==> src/rtl/pf_ddr4_phy_pkg.sv <==
// Shared definitions for the DDR4 PHY receive-lane training logic:
// aligner state encoding, word width and the default training word.
package pf_ddr4_phy_pkg;

    localparam int WORD_W = 8;
    localparam logic [WORD_W-1:0] DEFAULT_PATTERN = 8'hB4;

    typedef enum logic [3:0] {
        ST_IDLE,
        ST_LOAD,
        ST_SETTLE,
        ST_CHECK,
        ST_SLIP,
        ST_SWEEP,
        ST_CENTER,
        ST_DONE,
        ST_FAIL
    } align_state_e;

    function automatic logic [7:0] center_tap(input logic [7:0] high);
        return high >> 1;
    endfunction

    // SLIP_COUNT is only 3 bits wide, so larger counts read back as 7.
    function automatic logic [2:0] sat_count(input int n);
        return (n > 7) ? 3'd7 : 3'(n);
    endfunction

endpackage

==> src/rtl/pf_ddr4_rx_lane_align_if.sv <==
// Lane-side signal bundle between the receive IOD/fabric and the aligner.
interface pf_ddr4_rx_lane_align_if;
    import pf_ddr4_phy_pkg::*;

    logic              START;
    logic [WORD_W-1:0] RX_DATA;
    logic              DELAY_LINE_OUT_OF_RANGE;
    logic              RX_BIT_SLIP;
    logic              DELAY_LINE_MOVE;
    logic              DELAY_LINE_DIRECTION;
    logic              DELAY_LINE_LOAD;
    logic              BUSY;
    logic              DONE;
    logic              ERROR;
    logic [7:0]        TAP_CENTER;
    logic [2:0]        SLIP_COUNT;

    modport master (
        output START, RX_DATA, DELAY_LINE_OUT_OF_RANGE,
        input  RX_BIT_SLIP, DELAY_LINE_MOVE, DELAY_LINE_DIRECTION, DELAY_LINE_LOAD,
        input  BUSY, DONE, ERROR, TAP_CENTER, SLIP_COUNT
    );

    modport slave (
        input  START, RX_DATA, DELAY_LINE_OUT_OF_RANGE,
        output RX_BIT_SLIP, DELAY_LINE_MOVE, DELAY_LINE_DIRECTION, DELAY_LINE_LOAD,
        output BUSY, DONE, ERROR, TAP_CENTER, SLIP_COUNT
    );

endinterface

==> src/rtl/pf_ddr4_rx_pattern_chk.sv <==
// Compares successive lane words against the training pattern; reports a
// verdict on the first mismatch or after MATCH_WORDS consecutive matches.
module pf_ddr4_rx_pattern_chk
    import pf_ddr4_phy_pkg::*;
#(
    parameter logic [WORD_W-1:0] PATTERN     = DEFAULT_PATTERN,
    parameter int                MATCH_WORDS = 4
) (
    input  logic              clk,
    input  logic              rst_n,
    input  logic              en,
    input  logic [WORD_W-1:0] data,
    output logic              done,
    output logic              pass
);

    localparam int CW = $clog2(MATCH_WORDS + 1);

    logic [CW-1:0] cnt;
    logic          hit;

    assign hit  = (data == PATTERN);
    assign pass = hit;
    assign done = en && (!hit || (cnt == CW'(MATCH_WORDS - 1)));

    // Counter restarts whenever a check is not in progress or has concluded.
    always_ff @(posedge clk or negedge rst_n) begin
        if (!rst_n) begin
            cnt <= '0;
        end else if (!en || done) begin
            cnt <= '0;
        end else begin
            cnt <= cnt + 1'b1;
        end
    end

endmodule

==> src/rtl/pf_ddr4_rx_lane_align.sv <==
// Receive-lane training: bit-slip until the pattern appears, sweep the delay
// line to find the top of the eye, then step back to the eye center.
module pf_ddr4_rx_lane_align
    import pf_ddr4_phy_pkg::*;
#(
    parameter logic [WORD_W-1:0] PATTERN       = DEFAULT_PATTERN,
    parameter int                MATCH_WORDS   = 4,
    parameter int                SETTLE_CYCLES = 8,
    parameter int                MAX_SLIPS     = 8,
    parameter int                MAX_TAPS      = 128
) (
    input  logic                    FAB_CLK,
    input  logic                    ARST_N,
    pf_ddr4_rx_lane_align_if.slave  lane
);

    localparam int         SCW      = $clog2(SETTLE_CYCLES + 1);
    localparam int         SLW      = $clog2(MAX_SLIPS + 1);
    localparam logic [7:0] LAST_TAP = 8'(MAX_TAPS - 1);

    align_state_e   state;
    logic [SCW-1:0] settle_cnt;
    logic [SLW-1:0] slips;
    logic [7:0]     tap;
    logic [7:0]     high;
    logic [7:0]     center;
    logic [7:0]     moves_left;
    logic           aligned;
    logic           spacing;
    logic           check_en;
    logic           chk_done;
    logic           chk_pass;
    logic           sweep_end;
    logic [7:0]     hi_next;

    assign check_en  = (state == ST_CHECK);
    assign sweep_end = (tap == LAST_TAP) || lane.DELAY_LINE_OUT_OF_RANGE;
    assign hi_next   = chk_pass ? tap : high;

    pf_ddr4_rx_pattern_chk #(
        .PATTERN     (PATTERN),
        .MATCH_WORDS (MATCH_WORDS)
    ) u_chk (
        .clk   (FAB_CLK),
        .rst_n (ARST_N),
        .en    (check_en),
        .data  (lane.RX_DATA),
        .done  (chk_done),
        .pass  (chk_pass)
    );

    always_ff @(posedge FAB_CLK or negedge ARST_N) begin
        if (!ARST_N) begin
            state                     <= ST_IDLE;
            settle_cnt                <= '0;
            slips                     <= '0;
            tap                       <= '0;
            high                      <= '0;
            center                    <= '0;
            moves_left                <= '0;
            aligned                   <= 1'b0;
            spacing                   <= 1'b0;
            lane.RX_BIT_SLIP          <= 1'b0;
            lane.DELAY_LINE_MOVE      <= 1'b0;
            lane.DELAY_LINE_DIRECTION <= 1'b0;
            lane.DELAY_LINE_LOAD      <= 1'b0;
            lane.BUSY                 <= 1'b0;
            lane.DONE                 <= 1'b0;
            lane.ERROR                <= 1'b0;
            lane.TAP_CENTER           <= '0;
            lane.SLIP_COUNT           <= '0;
        end else begin
            lane.RX_BIT_SLIP     <= 1'b0;
            lane.DELAY_LINE_MOVE <= 1'b0;
            lane.DELAY_LINE_LOAD <= 1'b0;
            case (state)
                ST_IDLE, ST_DONE, ST_FAIL: begin
                    if (lane.START) begin
                        state                <= ST_LOAD;
                        lane.DELAY_LINE_LOAD <= 1'b1;
                        lane.BUSY            <= 1'b1;
                        lane.DONE            <= 1'b0;
                        lane.ERROR           <= 1'b0;
                        lane.TAP_CENTER      <= '0;
                        lane.SLIP_COUNT      <= '0;
                    end
                end
                ST_LOAD: begin
                    tap     <= '0;
                    slips   <= '0;
                    high    <= '0;
                    aligned <= 1'b0;
                    state   <= ST_SETTLE;
                end
                ST_SETTLE: begin
                    if (settle_cnt == SCW'(SETTLE_CYCLES - 1)) begin
                        settle_cnt <= '0;
                        state      <= ST_CHECK;
                    end else begin
                        settle_cnt <= settle_cnt + 1'b1;
                    end
                end
                ST_CHECK: begin
                    if (chk_done) begin
                        if (chk_pass) begin
                            aligned <= 1'b1;
                            high    <= tap;
                        end
                        if (chk_pass && !sweep_end) begin
                            state                     <= ST_SWEEP;
                            lane.DELAY_LINE_DIRECTION <= 1'b1;
                        end else if (chk_pass || aligned) begin
                            // The window top is the last passing tap; walk back half of it.
                            state                     <= ST_CENTER;
                            lane.DELAY_LINE_DIRECTION <= 1'b0;
                            center                    <= center_tap(hi_next);
                            moves_left                <= hi_next - center_tap(hi_next);
                            spacing                   <= 1'b0;
                        end else if (slips == SLW'(MAX_SLIPS)) begin
                            state      <= ST_FAIL;
                            lane.BUSY  <= 1'b0;
                            lane.ERROR <= 1'b1;
                        end else begin
                            state            <= ST_SLIP;
                            lane.RX_BIT_SLIP <= 1'b1;
                            slips            <= slips + 1'b1;
                            lane.SLIP_COUNT  <= sat_count(int'(slips) + 1);
                        end
                    end
                end
                ST_SLIP: begin
                    state <= ST_SETTLE;
                end
                ST_SWEEP: begin
                    lane.DELAY_LINE_MOVE <= 1'b1;
                    tap                  <= tap + 8'd1;
                    state                <= ST_SETTLE;
                end
                ST_CENTER: begin
                    if (moves_left == 8'd0) begin
                        state           <= ST_DONE;
                        lane.BUSY       <= 1'b0;
                        lane.DONE       <= 1'b1;
                        lane.TAP_CENTER <= center;
                    end else if (!spacing) begin
                        lane.DELAY_LINE_MOVE <= 1'b1;
                        moves_left           <= moves_left - 8'd1;
                        spacing              <= 1'b1;
                    end else begin
                        spacing <= 1'b0;
                    end
                end
                default: state <= ST_IDLE;
            endcase
        end
    end

endmodule

==> src/flat_wrapper.sv <==
// flat-port wrapper written by rule: the top's interface ports become plain ports
module pf_ddr4_rx_lane_align_flat import pf_ddr4_phy_pkg::*;
#(
    parameter logic [WORD_W-1:0] PATTERN       = DEFAULT_PATTERN,
    parameter int                MATCH_WORDS   = 4,
    parameter int                SETTLE_CYCLES = 8,
    parameter int                MAX_SLIPS     = 8,
    parameter int                MAX_TAPS      = 128
)
  (FAB_CLK, ARST_N, lane_START, lane_RX_DATA, lane_DELAY_LINE_OUT_OF_RANGE, lane_RX_BIT_SLIP, lane_DELAY_LINE_MOVE, lane_DELAY_LINE_DIRECTION, lane_DELAY_LINE_LOAD, lane_BUSY, lane_DONE, lane_ERROR, lane_TAP_CENTER, lane_SLIP_COUNT);
  pf_ddr4_rx_lane_align_if lane_i ();
  input  logic FAB_CLK;
  input  logic ARST_N;
  input wire logic [$bits(lane_i.START)-1:0] lane_START;
  input wire logic [$bits(lane_i.RX_DATA)-1:0] lane_RX_DATA;
  input wire logic [$bits(lane_i.DELAY_LINE_OUT_OF_RANGE)-1:0] lane_DELAY_LINE_OUT_OF_RANGE;
  output wire logic [$bits(lane_i.RX_BIT_SLIP)-1:0] lane_RX_BIT_SLIP;
  output wire logic [$bits(lane_i.DELAY_LINE_MOVE)-1:0] lane_DELAY_LINE_MOVE;
  output wire logic [$bits(lane_i.DELAY_LINE_DIRECTION)-1:0] lane_DELAY_LINE_DIRECTION;
  output wire logic [$bits(lane_i.DELAY_LINE_LOAD)-1:0] lane_DELAY_LINE_LOAD;
  output wire logic [$bits(lane_i.BUSY)-1:0] lane_BUSY;
  output wire logic [$bits(lane_i.DONE)-1:0] lane_DONE;
  output wire logic [$bits(lane_i.ERROR)-1:0] lane_ERROR;
  output wire logic [$bits(lane_i.TAP_CENTER)-1:0] lane_TAP_CENTER;
  output wire logic [$bits(lane_i.SLIP_COUNT)-1:0] lane_SLIP_COUNT;
  assign lane_i.START = lane_START;
  assign lane_i.RX_DATA = lane_RX_DATA;
  assign lane_i.DELAY_LINE_OUT_OF_RANGE = lane_DELAY_LINE_OUT_OF_RANGE;
  assign lane_RX_BIT_SLIP = lane_i.RX_BIT_SLIP;
  assign lane_DELAY_LINE_MOVE = lane_i.DELAY_LINE_MOVE;
  assign lane_DELAY_LINE_DIRECTION = lane_i.DELAY_LINE_DIRECTION;
  assign lane_DELAY_LINE_LOAD = lane_i.DELAY_LINE_LOAD;
  assign lane_BUSY = lane_i.BUSY;
  assign lane_DONE = lane_i.DONE;
  assign lane_ERROR = lane_i.ERROR;
  assign lane_TAP_CENTER = lane_i.TAP_CENTER;
  assign lane_SLIP_COUNT = lane_i.SLIP_COUNT;
  pf_ddr4_rx_lane_align #(.PATTERN(PATTERN), .MATCH_WORDS(MATCH_WORDS), .SETTLE_CYCLES(SETTLE_CYCLES), .MAX_SLIPS(MAX_SLIPS), .MAX_TAPS(MAX_TAPS)) u_core (.FAB_CLK(FAB_CLK), .ARST_N(ARST_N), .lane(lane_i));
endmodule
==> config.mk <==
export PLATFORM = ihp-sg13g2
export DESIGN_NAME = pf_ddr4_rx_lane_align_flat
export DESIGN_NICKNAME = d
export VERILOG_FILES = /design/src/rtl/pf_ddr4_phy_pkg.sv /design/src/rtl/pf_ddr4_rx_lane_align_if.sv /design/src/rtl/pf_ddr4_rx_pattern_chk.sv /design/src/rtl/pf_ddr4_rx_lane_align.sv /design/src/flat_wrapper.sv
export SDC_FILE = /design/constraint.sdc
export NUM_CORES = 1
export LEC_CHECK = 0
export BUFFER_PORTS_ARGS = -buffer_cell sg13g2_buf_4
export CORE_MARGIN = 20
export CORE_UTILIZATION = 30
export CTS_CLUSTER_DIAMETER = 30
export CTS_CLUSTER_SIZE = 8
export DETAILED_ROUTE_END_ITERATION = 7
export PLACE_DENSITY = 0.48
export SLEW_MARGIN = 10
export SYNTH_ARGS = -nofsm -noshare
export SYNTH_HDL_FRONTEND = slang
export SYNTH_SLANG_ARGS = --single-unit
==> constraint.sdc <==
create_clock -name FAB_CLK -period 4 [get_ports FAB_CLK]
set_clock_uncertainty 0.15 [all_clocks]
set_input_delay 0.2 -clock FAB_CLK [delete_from_list [all_inputs] [get_ports FAB_CLK]]
set_output_delay 0.2 -clock FAB_CLK [all_outputs]
set_load 0.1 [all_outputs]
==> flow_summary.toml, run 1 <==
[detailed_routing]
routed-wl-metal3_um = 5134
drtPass1Iterations = 4
routed_wl_um = 11630
post-route-drc-count = 0
postRouteAntennaNets = 0
vias = 2733
wire_per_inst_um = 26.19
route.metal4.wl_um = 120
vias_per_cell = 6.155
wl_metal2_um = 6374
drtIter0Drc = 96

[critical_path]
critical_path_class = "reg -> reg"
r2r_start = "u_core.tap[2]"
crit_path_end_kind = "flop"
path_max_fanout = 8
start_kind = "flop"
reg2reg_slack_ps = 2010
required_ps = 4040
rr_worst_depth = 8
worstPathArrival_ps = 2020
r2r-end = "u_core.moves_left[4]"

[die]
die_area_um2 = 34570
pin_count = 30
start_util_pct = 31.41
core.rowCount = 37
core-area_um2 = 20340
nWellTaps = 0
die_w_um = 185.9
fp.dieH_um = 185.9

[global_routing]
antenna_found_initial = 0
grt_pass1_vias = 2893
track_usage_pct = 4.782
grt_overflow = 0
grt_max_degree = 17
grt_pass1_wl_um = 18530

[sta]
drv_fanout = 1
worst_pin_slew_ps = 499.1
fin_setup_tns_ps = 0
post-route-period-util_pct = 49.70
grt_setup_unrepaired = "no"
min_period_ps = 1988
slew-limit-headroom_pct = 80.09
finalHoldViolations = 0
fmax_ghz = 0.5031
finalMaxSlewViolations = 0
fin_ws_ps = 2012
final-setup-viol-count = 0

[placed_design]
dp_hpwl_um = 8802
place_ws_ps = 1940
gp_congestion = 0.4678
io_buffers = 28

[hold_path]
holdPathEnd = "u_core.lane.DELAY_LINE_DIRECTION"
holdPathStages = 4
hold_start = "lane_DELAY_LINE_OUT_OF_RANGE"
hp-class = "in -> reg"

[clock_network]
clock_path_buffers = 2
clk_latency_ps = 300
cts.sinks = 65
ctsHtreeMaxLevel = 4
cts_buffers = 17
tritoncts = "done"
ctsRootBufferMaster = "buf_8"
clk_pin_slew_ps = 30

[run]
maxCapViolCount = 0

[synthesis]
yosysWarnings = 1
yosysUniqueCellTypes = 34
ys_ff_latch = 65
syn-num-nets = 386
syn_avg_cell_area_um2 = 17.08
synthCells = 374
syn_area_um2 = 6389
ys_seq_area_share_pct = 49.85

[cells_and_area]
area_delta_synth_final_pct = 19.37
nets = 443
drive_gt1_share_pct = 11.71
antenna_cells = 0

[power]
leakage_nw = 838.9
irDropWorstVdd_uv = 2572
power_density_nw_per_um2 = 343.5
total_power_mw = 2.619

[run_status]
status = "finished, violations left"
violations = "max-fanout violations"
[Yosys cell counts (all sizes together)]
library cell / count / share of area [%]
or2: 4 / 0.60
and4: 5 / 1.1
xor2: 7 / 1.6
nor2b: 7 / 1.1
nand2b: 6 / 0.85
tielo: 1 / 0.11
and3: 2 / 0.40
nand4: 6 / 1.0
and2: 19 / 2.7
buf: 16 / 3.2
nor4: 1 / 0.34
a21o: 18 / 3.6
mux2: 23 / 6.5
nor3: 8 / 1.2
xnor2: 13 / 3.0
inv: 22 / 1.9
nand3b: 4 / 0.80
a21oi: 23 / 3.4
a22oi: 18 / 3.1
or3: 5 / 1.0
dfrbpq: 65 / 50
nor2: 30 / 3.5
nand3: 12 / 1.7
nand2: 30 / 3.4
o21ai: 29 / 4.1
[worst max path at each step]
stage	from	end	slack, ps	cells after the start
2_1_floorplan	lane_RX_DATA[7]	u_core.moves_left[2]	2540	10
6_report	u_core.tap[2]	u_core.moves_left[4]	2010	8
3_3_place_gp	lane_RX_DATA[7]	u_core.moves_left[3]	1940	9
4_1_cts	u_core.tap[2]	u_core.moves_left[4]	2000	8
3_5_place_dp	lane_RX_DATA[7]	u_core.moves_left[3]	1940	9
5_1_grt	u_core.tap[2]	u_core.moves_left[4]	1850	8
[layout make-up]
cell class,instances,area (um2)
repair buffers,54,613.3
clock inverters,15,81.65
flip-flops and latches,65,3184
tie cells,1,7.258
fillers,1303,12720
clock buffers,17,749.3
inverters,22,119.8
multi-input cells,270,2870
[metrics by stage]
stage	area, um2	std cells	utilization, %	hold WS (ps)
after floorplan	6389	374	-	99.11
after global routing	7626	444	37.49	32.06
after CTS	7626	444	37.49	24.36
after global placement	6762	410	33.24	115.0
after detailed placement	6762	410	33.24	112.6
final	7626	444	37.49	41.53
[power by group]
group	switching, mW	internal [mW]
clock	0.247	0.609
sequential	0.0681	1.07
combinational	0.408	0.215
total	0.724	1.89
[metal layers]
| layer | vias up | GRT usage (%) | share of wire (%) |
|---|---|---|---|
| Metal5 | - | 0 | 0 |
| Metal4 | 0 | 0 | 1.0 |
| Metal3 | 18 | 7.688 | 44 |
| Metal1 | 1477 | - | - |
| Metal2 | 1238 | 11.90 | 55 |
[sequential cells by signal, indices dropped and copies added (netlist names)]
register,flops
u_core.center,7
u_core.lane.DELAY_LINE_DIRECTION,1
u_core.lane.DELAY_LINE_LOAD,1
u_core.spacing,1
u_core.lane.ERROR,1
u_core.lane.DELAY_LINE_MOVE,1
u_core.lane.SLIP_COUNT,3
u_core.lane.TAP_CENTER,7
u_core.lane.DONE,1
u_core.lane.RX_BIT_SLIP,1
u_core.u_chk.cnt,3
u_core.moves_left,8
u_core.state,4
u_core.tap,8
u_core.high,8
u_core.aligned,1
u_core.settle_cnt,4
u_core.lane.BUSY,1
u_core.slips,4
[cell usage in the layout (no fill, tap or decap), drive strengths merged]
master,instances
a21o,18
a21oi,23
a22oi,18
and2,19
and3,2
and4,5
buf,69
dfrbpq,65
dlygate4sd3,2
inv,37
mux2,23
nand2,30
nand2b,6
nand3,12
nand3b,4
nand4,6
nor2,30
nor2b,7
nor3,8
nor4,1
o21ai,29
or2,4
or3,5
tielo,1
xnor2,13
xor2,7
[worst max-delay path, stage by stage, from the launching register on]
cell and delay, ps:
dfrbpq_1 270, nand4_1 270, nor4_2 220, o21ai_1 130
a22oi_1 250, buf_1 220, buf_1 170, a21oi_1 80
a21o_1 110
[repair_timing]
item	CTS	global route
setup buffers	0	0
hold buffers	2	0
resized for setup	0	0
endpoints found under the hold margin	6	0
[logic make-up (layout without fill, tap and decap cells)]
group / Yosys count / count (layout) / synth area share, %
DFF: 65 / 65 / 49.85
AOI/OAI and AO/OA: 88 / 88 / 14.11
xor gates and xnor gates: 20 / 20 / 4.545
muxes: 23 / 23 / 6.533
and+or+nand+nor: 139 / 139 / 19.74
other: 1 / 1 / 0.1136
buffers and inverters: 38 / 108 / 5.113
No activity file was read; power rests on OpenSTA's default activity.
==> run 2, diff against run 1 <==
ABC_AREA = 1   (was default)
clock period = 2 ns   (was 4 ns; I/O delays follow)
==> flow_summary.toml, run 2 <==
[global_routing]
grt_overflow = 0
track_usage_pct = 4.711
grt_max_degree = 17
grt_pass1_wl_um = 17800
antenna_found_initial = 0
grt_pass1_vias = 2806

[cells_and_area]
area_delta_synth_final_pct = 23.35
antenna_cells = 0
final_cells = 496
design_area_um2 = 7495
nets = 495
fillers = 1236
reg_top3 = "u_core.high: 8 flops, u_core.moves_left: 8 flops, u_core.tap: 8 flops"
drive_gt1_share_pct = 13.71
layout_commonest_cell = "nand2_1"
mostFrequentLayoutCells = "nand2_1, inv_1, dfrbpq_1"

[die]
core.rowCount = 36
start_util_pct = 31.43
core-area_um2 = 19330
nWellTaps = 0
pin_count = 30
die_area_um2 = 33240
die_w_um = 182.3
fp.dieH_um = 182.3

[clock_network]
cts.sinks = 65
ctsRootBufferMaster = "buf_8"
ctsResizeCount = 0
ctsHtreeMaxLevel = 4
clk_latency_ps = 290
clock_path_buffers = 2
clk_pin_slew_ps = 30
tritoncts = "done"
cts_buffers = 17

[run_status]
status = "finished, violations left"
violations = "max-fanout violations"

[power]
leakage_nw = 784.3
power_density_nw_per_um2 = 760.1
irDropWorstVdd_uv = 10100

[synthesis]
synth_top_cells_by_area = "dfrbpq_1, nand2_1, o21ai_1"
synth-compound-area-share_pct = 12.00
synthFlopType = "dfrbpq_1"
syn_area_um2 = 6076
synth.mux.area_fraction_pct = 0.5972
syn-num-nets = 426
synth_comb_area_leader = "simple AND/OR/NAND/NOR gates"
synth_top_area_share_pct = 52.40
yosys.area_share.simple_pct = 26.55
ys_seq_area_share_pct = 52.40
synth_xor_area_share_pct = 1.194
synth_most_common_cell = "nand2_1"
synthCells = 414
yosysUniqueCellTypes = 30
ys_ff_latch = 65
syn_avg_cell_area_um2 = 14.68
yosysWarnings = 1
yosys.area.top_type = "dfrbpq_1"
ys_top_cells_by_count = "nand2_1, dfrbpq_1, inv_1, o21ai_1, nor2_1"

[sta]
finalMaxSlewViolations = 0
finalHoldViolations = 0
drv_fanout = 1
hold_ws_ps = 111.0
final-setup-viol-count = 0
post-route-period-util_pct = 86.27
fmax_ghz = 0.5796
fin_ws_ps = 274.6
worst_pin_slew_ps = 368.9
min_period_ps = 1725
grt_setup_unrepaired = "no"
fin_setup_tns_ps = 0
slew-limit-headroom_pct = 85.29

[critical_path]
cp_slowest_cell = "dfrbpq_1"
reg2reg_slack_ps = 270
critPathMostFrequentCell = "nand2_1"
start_kind = "flop"
critical_path_class = "reg -> reg"
r2r_start = "u_core.tap[0]"
path_max_fanout = 5
slowest_delay_ps = 230
cpLargestDelayFamily = "simple AND/OR/NAND/NOR gates"
crit_path_end_kind = "flop"
worstPathArrival_ps = 1750
rr_worst_depth = 11
required_ps = 2030
cp_cell_sequence = "nand2_1 -> nor2_2 -> nand2_1 -> nor2_1 -> nor3_1 -> nor2_2 -> nand3_1 -> buf_1 -> nor2b_1 -> nand2_1 -> nand2_1"
r2r-end = "u_core.moves_left[3]"
path_buf_inv = 1

[placed_design]
dp_hpwl_um = 8559
place_ws_ps = 310.9
gp_congestion = 0.4653
place_area_um2 = 6583
place_inst = 459
io_buffers = 28

[detailed_routing]
drtPass1Iterations = 4
wire_per_inst_um = 22.28
vias = 2781
routed-wl-metal3_um = 4595
vias_per_cell = 5.607
top_layer_used = "Metal5"
postRouteAntennaNets = 0
wl_metal2_um = 6379
route.metal4.wl_um = 74
routed_wl_um = 11050
drtIter0Drc = 93
post-route-drc-count = 0

[run]
maxCapViolCount = 0

[hold_path]
holdPathStages = 6
holdPathEnd = "u_core.center[3]"
hp-class = "in -> reg"
hold_start = "lane_RX_DATA[7]"
==> run 2: cell types whose count changed after synthesis, sizes merged, moves of 10 or more <==
cell   change
a21o      -16
a22oi     -16
and2      -18
inv       +40
mux2      -21
nand2     +56
nand3     +14
nor2      +10
o21ai     +16
==> run 2: kinds of logic (layout without fill, tap and decap cells) <==
| family | Yosys count | in the layout |
|---|---|---|
| compound gates | 78 | 78 |
| xor+xnor | 5 | 5 |
| buf+inv | 71 | 153 |
| flops | 65 | 65 |
| mux | 2 | 2 |
| other cells | 1 | 1 |
| simple gates | 192 | 192 |
==> run 2: worst max-delay path by stage <==
stage                              start                         to  slack, ps  cells after the start
finish                     u_core.tap[0]       u_core.moves_left[3]        270                     11
global route        u_core.moves_left[0]  u_core.lane.TAP_CENTER[4]        130                     10
CTS                      lane_RX_DATA[2]       u_core.moves_left[6]        270                     14
detailed placement         u_core.tap[0]       u_core.moves_left[3]        310                     11
global placement           u_core.tap[0]       u_core.moves_left[3]        290                     11
floorplan                  u_core.tap[0]  u_core.lane.SLIP_COUNT[0]        640                      9
==> run 2: power breakdown <==
part	total, mW	internal [mW]	switching, mW
sequential	2.43	2.28	0.150
clock	1.71	1.22	0.493
combinational	1.55	0.496	1.06
total	5.70	4.00	1.70
==> run 2: metrics by stage <==
step | util [%] | total power [mW]
after floorplan | - | 3.590
after global placement | 34.05 | 4.005
after detailed placement | 34.05 | 4.009
after CTS | 38.77 | 5.755
after global routing | 38.77 | 6.010
final | 38.77 | 5.697
==> run 2: metal layers <==
metal,vias to the layer above,track usage (%)
Metal5,-,0
Metal4,2,0
Metal3,28,7.100
Metal2,1221,12.35
Metal1,1530,-
==> run 2: worst reg2reg max path, stage delays in order (launching register included) <==
cell      delay (ps)
dfrbpq_1         230
nand2_1          130
nor2_2           110
nand2_1          100
nor2_1           120
nor3_1           100
nor2_2           130
nand3_1          230
buf_1            150
nor2b_1           70
nand2_1           60
nand2_1           30
==> run 2: cell type report <==
cell class | count | area, um2 | area share, %
sequential | 65 | 3184 | 42.48
timing repair buffer | 59 | 678.6 | 9.053
clock buffer | 17 | 749.3 | 9.998
tie | 1 | 7.258 | 0.09683
inverter | 62 | 342.9 | 4.575
multi-input combinational | 277 | 2451 | 32.70
clock inverter | 15 | 81.65 | 1.089
==> run 2: what timing repair did <==
| action | CTS | global route |
|---|---|---|
| endpoints found under the hold margin | 9 | 0 |
| setup buffers | 0 | 0 |
| hold buffers | 5 | 0 |
==> run 3, diff against run 2 <==
SKIP_LAST_GASP = 1   (was default)
clock period = 1.6 ns   (was 2 ns; I/O delays follow)
==> flow_summary.toml, run 3 (synthesis gave the netlist of run 2 again) <==
[global_routing]
antenna_found_initial = 0
grt_pass1_vias = 2833
grt_pass1_wl_um = 17700
track_usage_pct = 4.720
grt_overflow = 0
grt_max_degree = 17

[detailed_routing]
vias_per_cell = 5.495
route.metal4.wl_um = 261
drtPass1Iterations = 4
wl_metal2_um = 6468
postRouteAntennaNets = 0
post-route-drc-count = 0
routed_wl_um = 11400
wire_per_inst_um = 21.15
vias = 2962
drtIter0Drc = 155
routed-wl-metal3_um = 4670

[hold_path]
hold_start = "u_core.u_chk.cnt[0]"
holdPathStages = 1
holdPathEnd = "u_core.u_chk.cnt[0]"
hp-class = "reg -> reg"

[cells_and_area]
fillers = 1235
antenna_cells = 0
design_area_um2 = 7911
reg_top3 = "u_core.high: 8 flops, u_core.moves_left: 8 flops, u_core.tap: 8 flops"
layout_commonest_cell = "nand2_1"
mostFrequentLayoutCells = "nand2_1, inv_1, dfrbpq_1"
area_delta_synth_final_pct = 30.19
regArea_um2 = 3188
multiInputGateArea_um2 = 2495
drive_gt1_share_pct = 16.88
nets = 538

[power]
irDropWorstVdd_uv = 20690
power_density_nw_per_um2 = 929.9
total_power_mw = 7.357
leakage_nw = 755.3

[sta]
hold_ws_ps = 116.9
drv_fanout = 1
fin_ws_ps = 44.53
post-route-period-util_pct = 97.22
grt_setup_unrepaired = "yes"
worst_pin_slew_ps = 246.0
slew-limit-headroom_pct = 90.19
min_period_ps = 1555
final-setup-viol-count = 0
fmax_ghz = 0.6429
finalHoldViolations = 0
finalMaxSlewViolations = 0
fin_setup_tns_ps = 0

[critical_path]
worstPathArrival_ps = 1560
r2r_start = "u_core.state[2]"
crit_cells = 9
r2r-end = "u_core.state[1]"
start_kind = "flop"
cp_cell_sequence = "inv_1 -> a21oi_1 -> nor2_1 -> nand3_1 -> nand2_2 -> buf_1 -> nor3_2 -> buf_1 -> o21ai_1"
path_max_fanout = 7
slowest_delay_ps = 240
rr_worst_depth = 9
required_ps = 1610
cp_slowest_cell = "nand3_1"
cpLargestDelayFamily = "simple AND/OR/NAND/NOR gates"
crit_path_end_kind = "flop"
critPathMostFrequentCell = "buf_1"
reg2reg_slack_ps = 40
path_buf_inv = 3
critical_path_class = "reg -> reg"

[placed_design]
place_area_um2 = 6719
io_buffers = 28
place_ws_ps = -17.01
gp_congestion = 0.4662
dp_hpwl_um = 8598

[die]
start_util_pct = 31.43
die_w_um = 182.3
nWellTaps = 0
die_area_um2 = 33240
core.rowCount = 36
pin_count = 30
fp.dieH_um = 182.3
core-area_um2 = 19330

[clock_network]
clock_path_buffers = 2
clk_latency_ps = 290
ctsRootBufferMaster = "buf_8"
cts_buffers = 17
cts.sinks = 65
clk_pin_slew_ps = 30
tritoncts = "done"
ctsHtreeMaxLevel = 4

[run_status]
violations = "max-fanout violations"
status = "finished, violations left"

[run]
maxCapViolCount = 0
==> run 3: cell count changes in the layout (fill, tap and decap cells not counted), sizes merged <==
cell / before / now
buf: 71 / 114
==> run 3: repair_timing <==
action / CTS / global route
endpoints found under the hold margin: 22 / 0
hold buffers: 5 / 0
pin swaps: 0 / 15
resized for setup: 0 / 19
setup endpoints to repair: 4 / 41
setup buffers: 1 / 26
==> run 3: area by class of cell <==
class	count	area share, %
sequential	65	40.30
timing repair buffer	102	13.19
inverter	62	4.381
tie	1	0.09174
multi-input combinational	277	31.54
clock inverter	15	1.032
clock buffer	17	9.472
==> run 3: how the worst max path moves through the flow <==
stage,endpoint,from
final,u_core.state[1],u_core.state[2]
after global routing,u_core.moves_left[7],u_core.state[1]
after CTS,u_core.moves_left[7],lane_RX_DATA[2]
after detailed placement,u_core.slips[0],u_core.tap[0]
after global placement,u_core.moves_left[7],u_core.state[1]
after floorplan,u_core.lane.SLIP_COUNT[0],u_core.tap[0]
==> run 3: layer usage <==
layer   vias to the layer above  GRT usage, %  part of all wire, %
Metal2                     1284         12.34                   57
Metal3                       53         7.131                   41
Metal4                        0       0.01347                  2.3
Metal1                     1625             -                    -
Metal5                        -             0                    0
==> run 3: stage by stage <==
step | instances | utilization [%]
2_1_floorplan | 414 | -
3_3_place_gp | 476 | 34.75
3_5_place_dp | 476 | 34.75
4_1_cts | 514 | 39.55
5_1_grt | 539 | 40.92
6_report | 539 | 40.92
==> run 3: report_power, final <==
| part | switching, mW | total [mW] | internal [mW] |
|---|---|---|---|
| Combinational | 1.39 | 2.16 | 0.761 |
| Clock | 0.625 | 2.15 | 1.52 |
| Sequential | 0.194 | 3.05 | 2.86 |
| Total | 2.21 | 7.36 | 5.14 |
